==> config.mk <==
export PLATFORM = asap7
export DESIGN_NAME = imm_gen_pipe
export DESIGN_NICKNAME = d
export VERILOG_FILES = /design/src/rtl/imm_gen_pkg.sv /design/src/rtl/imm_decode.sv /design/src/rtl/imm_gen_pipe.sv
export SDC_FILE = /design/constraint.sdc
export NUM_CORES = 1
export LEC_CHECK = 0
export BUFFER_PORTS_ARGS = -buffer_cell BUFx4_ASAP7_75t_R
export CORE_MARGIN = 1.5
export CORE_UTILIZATION = 27
export CORNER = WC
export DETAILED_ROUTE_END_ITERATION = 8
export PLACE_DENSITY = 0.56
export SLEW_MARGIN = 20
export SYNTH_ARGS = -nofsm -noshare
export SYNTH_HDL_FRONTEND = slang
export SYNTH_SLANG_ARGS = --single-unit
==> constraint.sdc <==
# times in ps, capacitances in fF
create_clock -name clk_i -period 415 [get_ports clk_i]
set_input_delay 83 -clock clk_i [delete_from_list [all_inputs] [get_ports clk_i]]
set_output_delay 83 -clock clk_i [all_outputs]
set_load 2 [all_outputs]
==> src/rtl/imm_gen_pkg.sv <==
// Shared types for the pipelined RV immediate generator.
// Opcodes, format codes, payload struct and skid states.
package imm_gen_pkg;

  localparam logic [6:0] OPC_LOAD     = 7'b0000011;
  localparam logic [6:0] OPC_OP_IMM   = 7'b0010011;
  localparam logic [6:0] OPC_AUIPC    = 7'b0010111;
  localparam logic [6:0] OPC_OP_IMM32 = 7'b0011011;
  localparam logic [6:0] OPC_STORE    = 7'b0100011;
  localparam logic [6:0] OPC_OP       = 7'b0110011;
  localparam logic [6:0] OPC_LUI      = 7'b0110111;
  localparam logic [6:0] OPC_OP32     = 7'b0111011;
  localparam logic [6:0] OPC_BRANCH   = 7'b1100011;
  localparam logic [6:0] OPC_JALR     = 7'b1100111;
  localparam logic [6:0] OPC_JAL      = 7'b1101111;
  localparam logic [6:0] OPC_SYSTEM   = 7'b1110011;

  typedef enum logic [2:0] {
    FMT_R = 3'd0,
    FMT_I = 3'd1,
    FMT_S = 3'd2,
    FMT_B = 3'd3,
    FMT_U = 3'd4,
    FMT_J = 3'd5
  } fmt_e;

  localparam logic [2:0] STAT_ILL = 3'd6;

  // imm holds the 32-bit sign-extended value; widened to XLEN at the output
  typedef struct packed {
    logic [31:0] imm;
    fmt_e        fmt;
    logic        illegal;
  } imm_pay_t;

  typedef enum logic [1:0] {
    SK_EMPTY = 2'd0,
    SK_ONE   = 2'd1,
    SK_FULL  = 2'd2
  } skid_e;

  function automatic logic [63:0] sext64(input logic [31:0] v);
    return {{32{v[31]}}, v};
  endfunction

endpackage

==> src/rtl/imm_decode.sv <==
// Combinational opcode decode: raw instruction to immediate payload.
// XLEN=64 additionally accepts the RV64 word-op opcodes.
module imm_decode
  import imm_gen_pkg::*;
#(
  parameter int XLEN = 32
) (
  input  logic [31:0] inst_i,
  output imm_pay_t    pay_o
);

  logic [6:0] op;
  logic       rv64;
  logic       is_i, is_s, is_b, is_u, is_j, is_r;

  assign op   = inst_i[6:0];
  assign rv64 = (XLEN == 64);

  assign is_i = (op == OPC_OP_IMM) | (op == OPC_LOAD)
              | (op == OPC_JALR) | (op == OPC_SYSTEM)
              | (rv64 & (op == OPC_OP_IMM32));
  assign is_s = (op == OPC_STORE);
  assign is_b = (op == OPC_BRANCH);
  assign is_u = (op == OPC_LUI) | (op == OPC_AUIPC);
  assign is_j = (op == OPC_JAL);
  assign is_r = (op == OPC_OP) | (rv64 & (op == OPC_OP32));

  always_comb begin
    pay_o     = '0;
    pay_o.fmt = FMT_R;
    unique case (1'b1)
      is_i: begin
        pay_o.fmt = FMT_I;
        pay_o.imm = {{20{inst_i[31]}}, inst_i[31:20]};
      end
      is_s: begin
        pay_o.fmt = FMT_S;
        pay_o.imm = {{20{inst_i[31]}}, inst_i[31:25],
                     inst_i[11:7]};
      end
      is_b: begin
        pay_o.fmt = FMT_B;
        pay_o.imm = {{19{inst_i[31]}}, inst_i[31],
                     inst_i[7], inst_i[30:25],
                     inst_i[11:8], 1'b0};
      end
      is_u: begin
        pay_o.fmt = FMT_U;
        pay_o.imm = {inst_i[31:12], 12'b0};
      end
      is_j: begin
        pay_o.fmt = FMT_J;
        pay_o.imm = {{11{inst_i[31]}}, inst_i[31],
                     inst_i[19:12], inst_i[20],
                     inst_i[30:21], 1'b0};
      end
      is_r: begin
        pay_o.fmt = FMT_R;
      end
      default: begin
        pay_o.illegal = 1'b1;
      end
    endcase
  end

endmodule

==> src/rtl/imm_gen_pipe.sv <==
// Registered immediate generator behind a 2-slot skid buffer.
// Define IMM_GEN_STATS_EN to build per-format output counters.
module imm_gen_pipe
  import imm_gen_pkg::*;
#(
  parameter int XLEN  = 32
`ifdef IMM_GEN_STATS_EN
  ,
  parameter int CNT_W = 16
`endif
) (
  input  logic             clk_i,
  input  logic             rst_i,
  input  logic             valid_i,
  output logic             ready_o,
  input  logic [31:0]      inst_i,
  output logic             valid_o,
  input  logic             ready_i,
  output logic [XLEN-1:0]  imm_o,
  output logic [2:0]       fmt_o,
  output logic             illegal_o
`ifdef IMM_GEN_STATS_EN
  ,
  input  logic [2:0]       stat_sel_i,
  output logic [CNT_W-1:0] stat_cnt_o
`endif
);

  imm_pay_t dec_pay;
  imm_pay_t out_q, out_d;
  imm_pay_t skid_q, skid_d;
  skid_e    state_q, state_d;
  logic     rdy_q;
  logic     in_fire, out_fire;

  imm_decode #(.XLEN(XLEN)) u_dec (
    .inst_i (inst_i),
    .pay_o  (dec_pay)
  );

  assign ready_o  = rdy_q;
  assign valid_o  = (state_q != SK_EMPTY);
  assign in_fire  = valid_i & ready_o;
  assign out_fire = valid_o & ready_i;

  always_comb begin
    state_d = state_q;
    out_d   = out_q;
    skid_d  = skid_q;
    unique case (state_q)
      SK_EMPTY: begin
        if (in_fire) begin
          out_d   = dec_pay;
          state_d = SK_ONE;
        end
      end
      SK_ONE: begin
        case ({in_fire, out_fire})
          2'b11: out_d = dec_pay;
          2'b01: state_d = SK_EMPTY;
          2'b10: begin
            skid_d  = dec_pay;
            state_d = SK_FULL;
          end
          default: ;
        endcase
      end
      SK_FULL: begin
        if (out_fire) begin
          out_d   = skid_q;
          state_d = SK_ONE;
        end
      end
      default: state_d = SK_EMPTY;
    endcase
  end

  // ready is registered so it never depends on ready_i combinationally
  always_ff @(posedge clk_i or negedge rst_i) begin
    if (!rst_i) begin
      state_q <= SK_EMPTY;
      out_q   <= '0;
      skid_q  <= '0;
      rdy_q   <= 1'b1;
    end else begin
      state_q <= state_d;
      out_q   <= out_d;
      skid_q  <= skid_d;
      rdy_q   <= (state_d != SK_FULL);
    end
  end

  assign fmt_o     = out_q.fmt;
  assign illegal_o = out_q.illegal;

  if (XLEN == 64) begin : g_x64
    assign imm_o = sext64(out_q.imm);
  end else begin : g_x32
    assign imm_o = out_q.imm;
  end

`ifdef IMM_GEN_STATS_EN
  logic [CNT_W-1:0] cnt_q [8];
  logic [2:0]       cnt_idx;

  assign cnt_idx = out_q.illegal ? STAT_ILL : out_q.fmt;

  // slot 7 is never written, so selecting it reads back zero
  always_ff @(posedge clk_i or negedge rst_i) begin
    if (!rst_i) begin
      for (int i = 0; i < 8; i++) cnt_q[i] <= '0;
    end else if (out_fire && (cnt_q[cnt_idx] != '1)) begin
      cnt_q[cnt_idx] <= cnt_q[cnt_idx] + 1'b1;
    end
  end

  assign stat_cnt_o = cnt_q[stat_sel_i];
`endif

endmodule
==> impl_metrics.tcl, run 1 <==
set metrics [dict create \
    outcome "finished clean" \
    ff_latch_area_um2 28.4 \
    die_w_um 18.1 \
    grt.total_usage_pct 5.74 \
    ys_types 38 \
    clockRootBuffer "BUFx4" \
    cp_slowest_stage_delay_ps 112 \
    setup_viol 0 \
    cts_buffer_depth 2 \
    peakVddDrop_uv 1910 \
    postSynthAreaPerCell_um2 0.150 \
    multi_input_area_um2 27.4 \
    synth_area_leader_cell "DFFASRHQNx1" \
    cp_num_buf_inv 2 \
    cp_slowest_cell "DFFASRHQNx1" \
    synth_area_um2 61.3 \
    cp_max_fo 10 \
    drc_errors 0 \
    worstRegToRegCells 5 \
    dr_wl_m4_um 131 \
    synth.top_cell.area_share_pct 46.4 \
    vias 4714 \
    start_util_pct 27.5 \
    powerDensity_mw_per_mm2 8910 \
    wl_um 1550 \
    dieArea_um2 327 \
    overflow 0 \
    rrSetupSlack_ps 16 \
    dr.first_iter.drc_count 135 \
    die_h_um 18.1 \
    vias_per_cell 6.91 \
    ios 74 \
    antenna_cells 0 \
    top_layer_used "M5" \
    clock-sinks 75 \
    fillers 1078 \
    crit_arrival_ps 459 \
    fmax_mhz 2510 \
    core_area_um2 223 \
    hold_violations 0 \
    setup.worst_path.class "register to register" \
    synthToLayoutAreaGrowth_pct 25.8 \
    skew_ps 7.61 \
    cap_violations 0 \
    yosys_register_bits 75 \
    dr.pass1.iters 4 \
    grt_pass1_wl_um 2350 \
    tightestPinTransition_ps 169 \
    io_buffers 73 \
    drive_above_1_share_pct 30.4 \
    min_path_type "primary input to asynchronous set/reset pin" \
    wl_per_cell_um 2.27 \
    hold_slack_ps 6.15 \
    row_count 55 \
    report.final.slew_viol_count 0 \
    fin_nets 604 \
    tritoncts "done" \
    path_clk_slew_ps 36 \
    gp_congestion 0.544 \
    post-dp-hpwl_um 1150 \
    r2r_start "state_q[0]$_DFF_PN0_" \
    dr_wl_m3_um 774 \
    cts_buffers 9 \
    fin_crit_ps 399 \
    rsz0062_at_grt "false" \
    worstSetupStartpointType "register" \
    grt_max_degree 41 \
    antenna_left 0 \
    leakage_nw 793 \
    netlist_instances 410 \
    setup_tns_ps 0 \
    first_global_vias 4217 \
    required_ps 476 \
    crit_family "compound AO/OA/AOI/OAI gates" \
    htreeDepth 3 \
    clk_latency_ps 95 \
    drt-m2-wl_um 579 \
    synth-seq-area-share_pct 46.4 \
    synth_area_leaders "DFFASRHQNx1, NAND2x1, INVx1" \
    end_kind "register" \
    worstPathCellList "BUFx6f, BUFx2, OA21x2, OA211x2, AOI221x1" \
    r2r_end "imm_o[29]$_DFFE_PN0P_" \
    holdBufCountCts 0 \
    fin_crit_sh_pct 96.1 \
    relSlewSlack_pct 47.2 \
    ys.warnings.count 1 \
]
==> Yosys cell counts <==
master,instances
TIEHIx1,1
XNOR2x1,1
AND2x2,10
AO21x1,21
OA221x2,1
OAI21x1,6
XOR2x2,1
AO221x1,14
INVx2,2
OR3x1,8
NAND2x1,36
NOR2x1,7
AND4x1,18
BUFx4f,1
OA22x2,4
AO22x2,1
OA211x2,7
BUFx3,6
AO32x1,6
AND2x4,1
DFFASRHQNx1,75
OA31x2,1
AND5x1,1
AO21x2,1
OAI22x1,1
AND3x2,2
AOI21x1,17
OR2x2,2
AND5x2,1
NOR3x1,1
BUFx6f,4
BUFx2,23
AOI22x1,9
AO22x1,18
INVx1,55
AND3x1,18
AOI221x1,11
OA21x2,18
==> cell usage in the layout (no fill, tap or decap), drive strengths merged, types with 18 or more instances in the layout <==
cell,count
BUF,119
DFFASRHQN,75
TIEHI,75
INV,60
NAND2,36
AO21,22
AND3,20
AO22,19
OA21,18
AND4,18
==> worst max-delay path by stage <==
stage / to / slack, ps / cells after the start / start
3_5_place_dp: imm_o[29]$_DFFE_PN0P_ / -4 / 6 / inst_i[1]
3_3_place_gp: imm_o[28]$_DFFE_PN0P_ / 1 / 6 / inst_i[1]
6_report: imm_o[29]$_DFFE_PN0P_ / 16 / 5 / state_q[0]$_DFF_PN0_
5_1_grt: valid_o / 3 / 3 / state_q[0]$_DFF_PN0_
2_1_floorplan: imm_o[25]$_DFFE_PN0P_ / 8 / 7 / state_q[1]$_DFF_PN0_
4_1_cts: valid_o / 4 / 3 / state_q[0]$_DFF_PN0_
==> metrics by stage <==
step                      cell area [um^2]  util, %  setup WS (ps)  power (W)  cells
after floorplan                       64.6        -           7.69   0.000479    484
after global placement                75.1     33.7           1.11   0.000575    662
after detailed placement              75.1     33.7          -3.60   0.000578    662
after CTS                             76.9     34.5           3.83   0.000688    678
after global routing                  77.2     34.6           2.72   0.000716    682
final                                 77.2     34.6           16.4   0.000688    682
==> kinds of logic (layout without fill, tap and decap cells) <==
logic type                count (synthesis)  count (layout)  share of synthesized area, %
AOI/OAI and AO/OA                       136             136                          28.1
and+or+nand+nor                         105             105                          16.0
buffers and inverters                    91             179                          8.84
DFF                                      75              75                          46.4
xor gates and xnor gates                  2               2                         0.547
other                                     1              75                        0.0713
==> registers in the layout (all words and copies together) (netlist names) <==
name / cells
skid_q: 36
imm_o: 32
fmt_o: 3
state_q: 2
illegal_o: 1
ready_o: 1
==> layout make-up <==
type,count,area share [%]
tap,110,4.16
multi-input combinational,243,35.6
timing repair buffer,107,13.8
clock buffer,12,1.78
clock inverter,3,0.340
sequential,75,36.8
tie,75,4.25
inverter,57,3.27
==> what timing repair did <==
item / 4_1_cts / 5_1_grt
hold endpoints to repair: 0 / 0
gates cloned: 0 / 1
resized for setup: 3 / 0
setup buffers: 1 / 3
endpoints found under the setup margin: 1 / 1
==> report_power, final <==
group	switching, W	internal [W]	total [W]	leakage [nW]
clock network	0.0000583	0.0000496	0.000108	27.6
registers	0.0000385	0.000240	0.000279	167
logic	0.000151	0.000150	0.000301	598
==> metal layers <==
layer	global-route usage (%)	vias to the layer above
M7	0	-
M6	0	0
M5	1.98	0
M4	1.64	68
M3	11.6	298
M2	12.7	2656
M1	-	1692
(Power assumes the default switching activity.)
==> run 2: changes to the inputs <==
--- a/config.mk
+++ b/config.mk
@@ -11,6 +11,7 @@
 export CORNER = WC
 export DETAILED_ROUTE_END_ITERATION = 8
 export PLACE_DENSITY = 0.56
+export RECOVER_POWER = 25
 export SLEW_MARGIN = 20
 export SYNTH_ARGS = -nofsm -noshare
 export SYNTH_HDL_FRONTEND = slang
==> impl_metrics.tcl, run 2 (same netlist as run 1, synthesis figures left out) <==
set metrics [dict create \
    powerDensity_mw_per_mm2 8920 \
    r2r_end "imm_o[29]$_DFFE_PN0P_" \
    p_total_w 0.000688 \
    wl_um 1550 \
    grt.m2_usage_pct 12.7 \
    setup_tns_ps 0 \
    antenna_cells 0 \
    holdBufCountCts 0 \
    post-dp-hpwl_um 1150 \
    required_ps 476 \
    internal_power_w 0.000439 \
    die_w_um 18.1 \
    min_path_cells 2 \
    vias 4752 \
    outcome "finished clean" \
    fin_crit_sh_pct 96.3 \
    ios 74 \
    hold_slack_ps 22.2 \
    grt_pass1_wl_um 2350 \
    grt_max_degree 41 \
    crit_arrival_ps 460 \
    setup_slack_ps 15.3 \
    tritoncts "done" \
    fin_crit_ps 400 \
    vias_per_cell 6.97 \
    core_area_um2 223 \
    cap_violations 0 \
    final_common_cell "BUFx4" \
    synthToLayoutAreaGrowth_pct 25.6 \
    path_clk_slew_ps 37 \
    dr_wl_m3_um 776 \
    report.final.slew_viol_count 0 \
    start_util_pct 27.5 \
    hp-start "ready_i" \
    wl_per_cell_um 2.27 \
    cp_max_fo 10 \
    combPwrFrac_pct 43.8 \
    rsz0062_at_grt "false" \
    drt-m2-wl_um 575 \
    cts_buffers 9 \
    largest_register "skid_q" \
    end_kind "register" \
    setup_viol 0 \
    min_path_type "primary input to register" \
    r2r_start "state_q[0]$_DFF_PN0_" \
    overflow 0 \
    preCtsSetupSlack_ps -3.60 \
    largest_register_ffs 36 \
    row_count 55 \
    leakage_nw 790 \
    clk_latency_ps 95 \
    dr.pass1.iters 4 \
    peakVddDrop_uv 1910 \
    fin_nets 604 \
    clockRootBuffer "BUFx4" \
    drive_above_1_share_pct 30.4 \
    relSlewSlack_pct 11.0 \
    gr-usage-m3_pct 11.6 \
    antenna_left 0 \
    stdcell_count 682 \
    grtUsagem4_pct 1.64 \
    final_cell_mix "BUFx4, DFFASRHQNx1, TIEHIx1, INVx1, NAND2x1" \
    drc_errors 0 \
    cts_buffer_depth 2 \
    clock-sinks 75 \
    dr.first_iter.drc_count 132 \
    tightestPinTransition_ps 285 \
    fmax_mhz 2500 \
    p_sw_w 0.000248 \
    worstRegToRegCells 5 \
    io_buffers 73 \
    swShare_pct 36.1 \
    first_global_vias 4217 \
    worstSetupStartpointType "register" \
    skew_ps 7.86 \
    grt.total_usage_pct 5.74 \
    rrSetupSlack_ps 15 \
    gp_congestion 0.544 \
    clkPwrFrac_pct 15.7 \
    setup.worst_path.class "register to register" \
    dpl.cell_count 662 \
    grt_busiest_layer "M2" \
    die_h_um 18.1 \
    seqPwrFrac_pct 40.5 \
    hold_violations 0 \
    hold_end "state_q[1]$_DFF_PN0_" \
    dieArea_um2 327 \
    htreeDepth 3 \
    dr_wl_m4_um 133 \
]
-- run 2: cell types whose count changed in the layout (fill, tap and decap cells not counted) --
| cell | change |
|---|---|
| BUFx4 | -1 |
| BUFx6f | -1 |
| BUFx2 | +2 |
-- run 2: worst max path at each step --
| stage | slack [ps] | start | cells after the start | end |
|---|---|---|---|---|
| 6_report | 15 | state_q[0]$_DFF_PN0_ | 5 | imm_o[29]$_DFFE_PN0P_ |
| 5_1_grt | 3 | state_q[0]$_DFF_PN0_ | 3 | valid_o |
| 4_1_cts | 4 | state_q[0]$_DFF_PN0_ | 3 | valid_o |
| 3_5_place_dp | -4 | inst_i[1] | 6 | imm_o[29]$_DFFE_PN0P_ |
| 3_3_place_gp | 1 | inst_i[1] | 6 | imm_o[28]$_DFFE_PN0P_ |
| 2_1_floorplan | 8 | state_q[1]$_DFF_PN0_ | 7 | imm_o[25]$_DFFE_PN0P_ |
-- run 2: layer usage --
layer | part of all wire [%] | up-vias
M1 | - | 1692
M2 | 37 | 2679
M3 | 50 | 308
M4 | 8.6 | 73
M5 | 4.3 | 0
M6 | 0 | 0
M7 | 0 | -
-- run 2: layout make-up --
| cell class | instances | area (um^2) |
|---|---|---|
| tap | 110 | 3.21 |
| clock inverter | 3 | 0.262 |
| multi-input combinational | 243 | 27.4 |
| fill | 1078 | 146 |
| inverter | 57 | 2.52 |
| tie | 75 | 3.28 |
| timing repair buffer | 107 | 10.6 |
| sequential | 75 | 28.4 |
| clock buffer | 12 | 1.37 |
-- run 2: power groups by stage --
stage	clock network, W	logic [W]	registers, W
2_1_floorplan	0	0.000202	0.000277
3_3_place_gp	0	0.000292	0.000282
3_5_place_dp	0	0.000295	0.000283
4_1_cts	0.000110	0.000300	0.000278
5_1_grt	0.000115	0.000318	0.000282
6_report	0.000108	0.000301	0.000279
-- run 2: through the flow --
| stage | utilization [%] | instance area [um^2] |
|---|---|---|
| after floorplan | - | 64.6 |
| after global placement | 33.7 | 75.1 |
| after detailed placement | 33.7 | 75.1 |
| after CTS | 34.5 | 76.9 |
| after global routing | 34.6 | 77.1 |
| final | 34.6 | 77.1 |
-- run 2: timing repair --
action,4_1_cts,5_1_grt
pin swaps,0,0
gates cloned,0,1
setup buffers,1,3
setup endpoints to repair,1,1
gates resized for setup,3,0
hold endpoints to repair,0,0
-- run 2: worst max-delay path, stage by stage (launching register included) --
cell and delay, ps:
DFFASRHQNx1 112, BUFx6f 41, BUFx2 38, OA21x2 45, OA211x2 92, AOI221x1 34
==> run 3: changes to the inputs <==
--- a/config.mk
+++ b/config.mk
@@ -10,8 +10,8 @@
 export CORE_UTILIZATION = 27
 export CORNER = WC
 export DETAILED_ROUTE_END_ITERATION = 8
-export PLACE_DENSITY = 0.56
-export RECOVER_POWER = 25
+export PLACE_DENSITY = 0.55
+export RECOVER_POWER = 100
 export SLEW_MARGIN = 20
 export SYNTH_ARGS = -nofsm -noshare
 export SYNTH_HDL_FRONTEND = slang
==> constraint.sdc (replaced) <==
# times in ps, capacitances in fF
create_clock -name clk_i -period 520 [get_ports clk_i]
set_input_delay 104 -clock clk_i [delete_from_list [all_inputs] [get_ports clk_i]]
set_output_delay 104 -clock clk_i [all_outputs]
set_load 2 [all_outputs]
==> impl_metrics.tcl, run 3 (same netlist as run 1, synthesis figures left out) <==
set metrics [dict create \
    outcome "complete, but fails checks" \
    violations "max-slew violations" \
    required_ps 606 \
    fin_util_pct 33.8 \
    tritoncts "done" \
    hold_slack_ps 48.3 \
    first_global_vias 4247 \
    final_common_cell "BUFx4" \
    clockRootBuffer "BUFx4" \
    antenna_left 0 \
    drive_above_1_share_pct 27.9 \
    leakage_nw 738 \
    rsz0062_at_grt "false" \
    synthToLayoutAreaGrowth_pct 22.9 \
    fin_crit_ps 469 \
    die_w_um 18.1 \
    relSlewSlack_pct -14.7 \
    overflow 0 \
    largest_register_ffs 36 \
    grt_pass1_wl_um 2370 \
    core_area_um2 223 \
    ios 74 \
    dr.pass1.iters 3 \
    cts_resized 0 \
    worstSetupStartpointType "register" \
    row_count 55 \
    min_path_type "primary input to register" \
    wl_per_cell_um 2.29 \
    cts_buffers 9 \
    drc_errors 0 \
    fin_nets 586 \
    setup.worst_path.class "register to register" \
    clk_latency_ps 95 \
    wl_um 1520 \
    final_cell_mix "BUFx4, DFFASRHQNx1, TIEHIx1, INVx1, NAND2x1" \
    hold_violations 0 \
    die_h_um 18.1 \
    fmax_mhz 2130 \
    start_util_pct 27.5 \
    post-dp-hpwl_um 1110 \
    cp_max_fo 12 \
    crit_arrival_ps 555 \
    dpl.cell_count 646 \
    fin_crit_sh_pct 90.2 \
    largest_register "skid_q" \
    tightestPinTransition_ps 367 \
    cap_violations 0 \
    vias_per_cell 6.87 \
    powerDensity_mw_per_mm2 7260 \
    path_clk_slew_ps 40 \
    dieArea_um2 327 \
    setup_viol 0 \
    setup_tns_ps 0 \
    grt.total_usage_pct 5.74 \
    htreeDepth 3 \
    report.final.slew_viol_count 54 \
    grt_max_degree 54 \
    io_buffers 73 \
    gp_congestion 0.556 \
    cts_buffer_depth 2 \
    vias 4567 \
    fillers 1051 \
    end_kind "register" \
    dr.first_iter.drc_count 144 \
    clock-sinks 75 \
    peakVddDrop_uv 1650 \
    skew_ps 6.71 \
    antenna_cells 0 \
    stdcell_count 665 \
]
-- run 3: final timing paths --
kind | from | end | slack, ps | cells past startpoint
setup reg to reg | state_q[1]$_DFF_PN0_ | imm_o[20]$_DFFE_PN0P_ | 51 | 6
hold reg to reg | skid_q[25]$_DFFE_PN0P_ | skid_q[25]$_DFFE_PN0P_ | 83 | 1
min in group asynchronous | rst_i | skid_q[11]$_DFFE_PN0P_ | 80 | 1
max in group asynchronous | rst_i | imm_o[21]$_DFFE_PN0P_ | 212 | 2
setup / recovery | state_q[1]$_DFF_PN0_ | imm_o[20]$_DFFE_PN0P_ | 51 | 6
hold / removal | inst_i[27] | skid_q[11]$_DFFE_PN0P_ | 48 | 2
-- run 3: worst max-delay path, stage by stage (launching register included) --
cell and delay [ps]:
DFFASRHQNx1 117, INVx1 53, AND2x2 49, OA21x2 40, NOR2x1 63, BUFx2 90, AOI221x1 46
-- run 3: layout make-up --
class	instances	area [um^2]	share of cell area [%]
clock buffer	11	1.33	1.76
clock inverter	5	0.525	0.696
inverter	57	2.51	3.33
multi-input combinational	243	27.4	36.4
sequential	75	28.4	37.7
tap	110	3.21	4.26
tie	75	3.28	4.35
timing repair buffer	89	8.66	11.5
-- run 3: routing by layer --
metal  GRT usage, %  wire (um)  vias to the layer above
M4             1.52        114                       69
M3             10.8        715                      252
M2             13.6        617                     2590
M5             2.21         74                        0
M6                0          0                        0
M7                0          0                        -
M1                -          -                     1656
-- run 3: through the flow --
| step | instance area (um^2) | setup slack (ps) | total power [W] |
|---|---|---|---|
| CTS | 75.3 | 15.0 | 0.000550 |
| finish | 75.4 | 51.0 | 0.000547 |
| floorplan | 64.6 | 107 | 0.000383 |
| detailed placement | 73.5 | 46.0 | 0.000456 |
| global placement | 73.5 | 51.7 | 0.000454 |
| global route | 75.4 | 25.5 | 0.000570 |
-- run 3: timing repair --
item	4_1_cts	5_1_grt
hold buffers	0	0
setup endpoints to repair	0	1
setup buffers	0	3
-- run 3: where the power goes --
group | switching, W | leakage [nW] | internal (W)
Clock | 0.0000527 | 32.5 | 0.0000420
Sequential | 0.0000312 | 167 | 0.000191
Combinational | 0.000117 | 539 | 0.000112
Total | 0.000201 | 738 | 0.000346
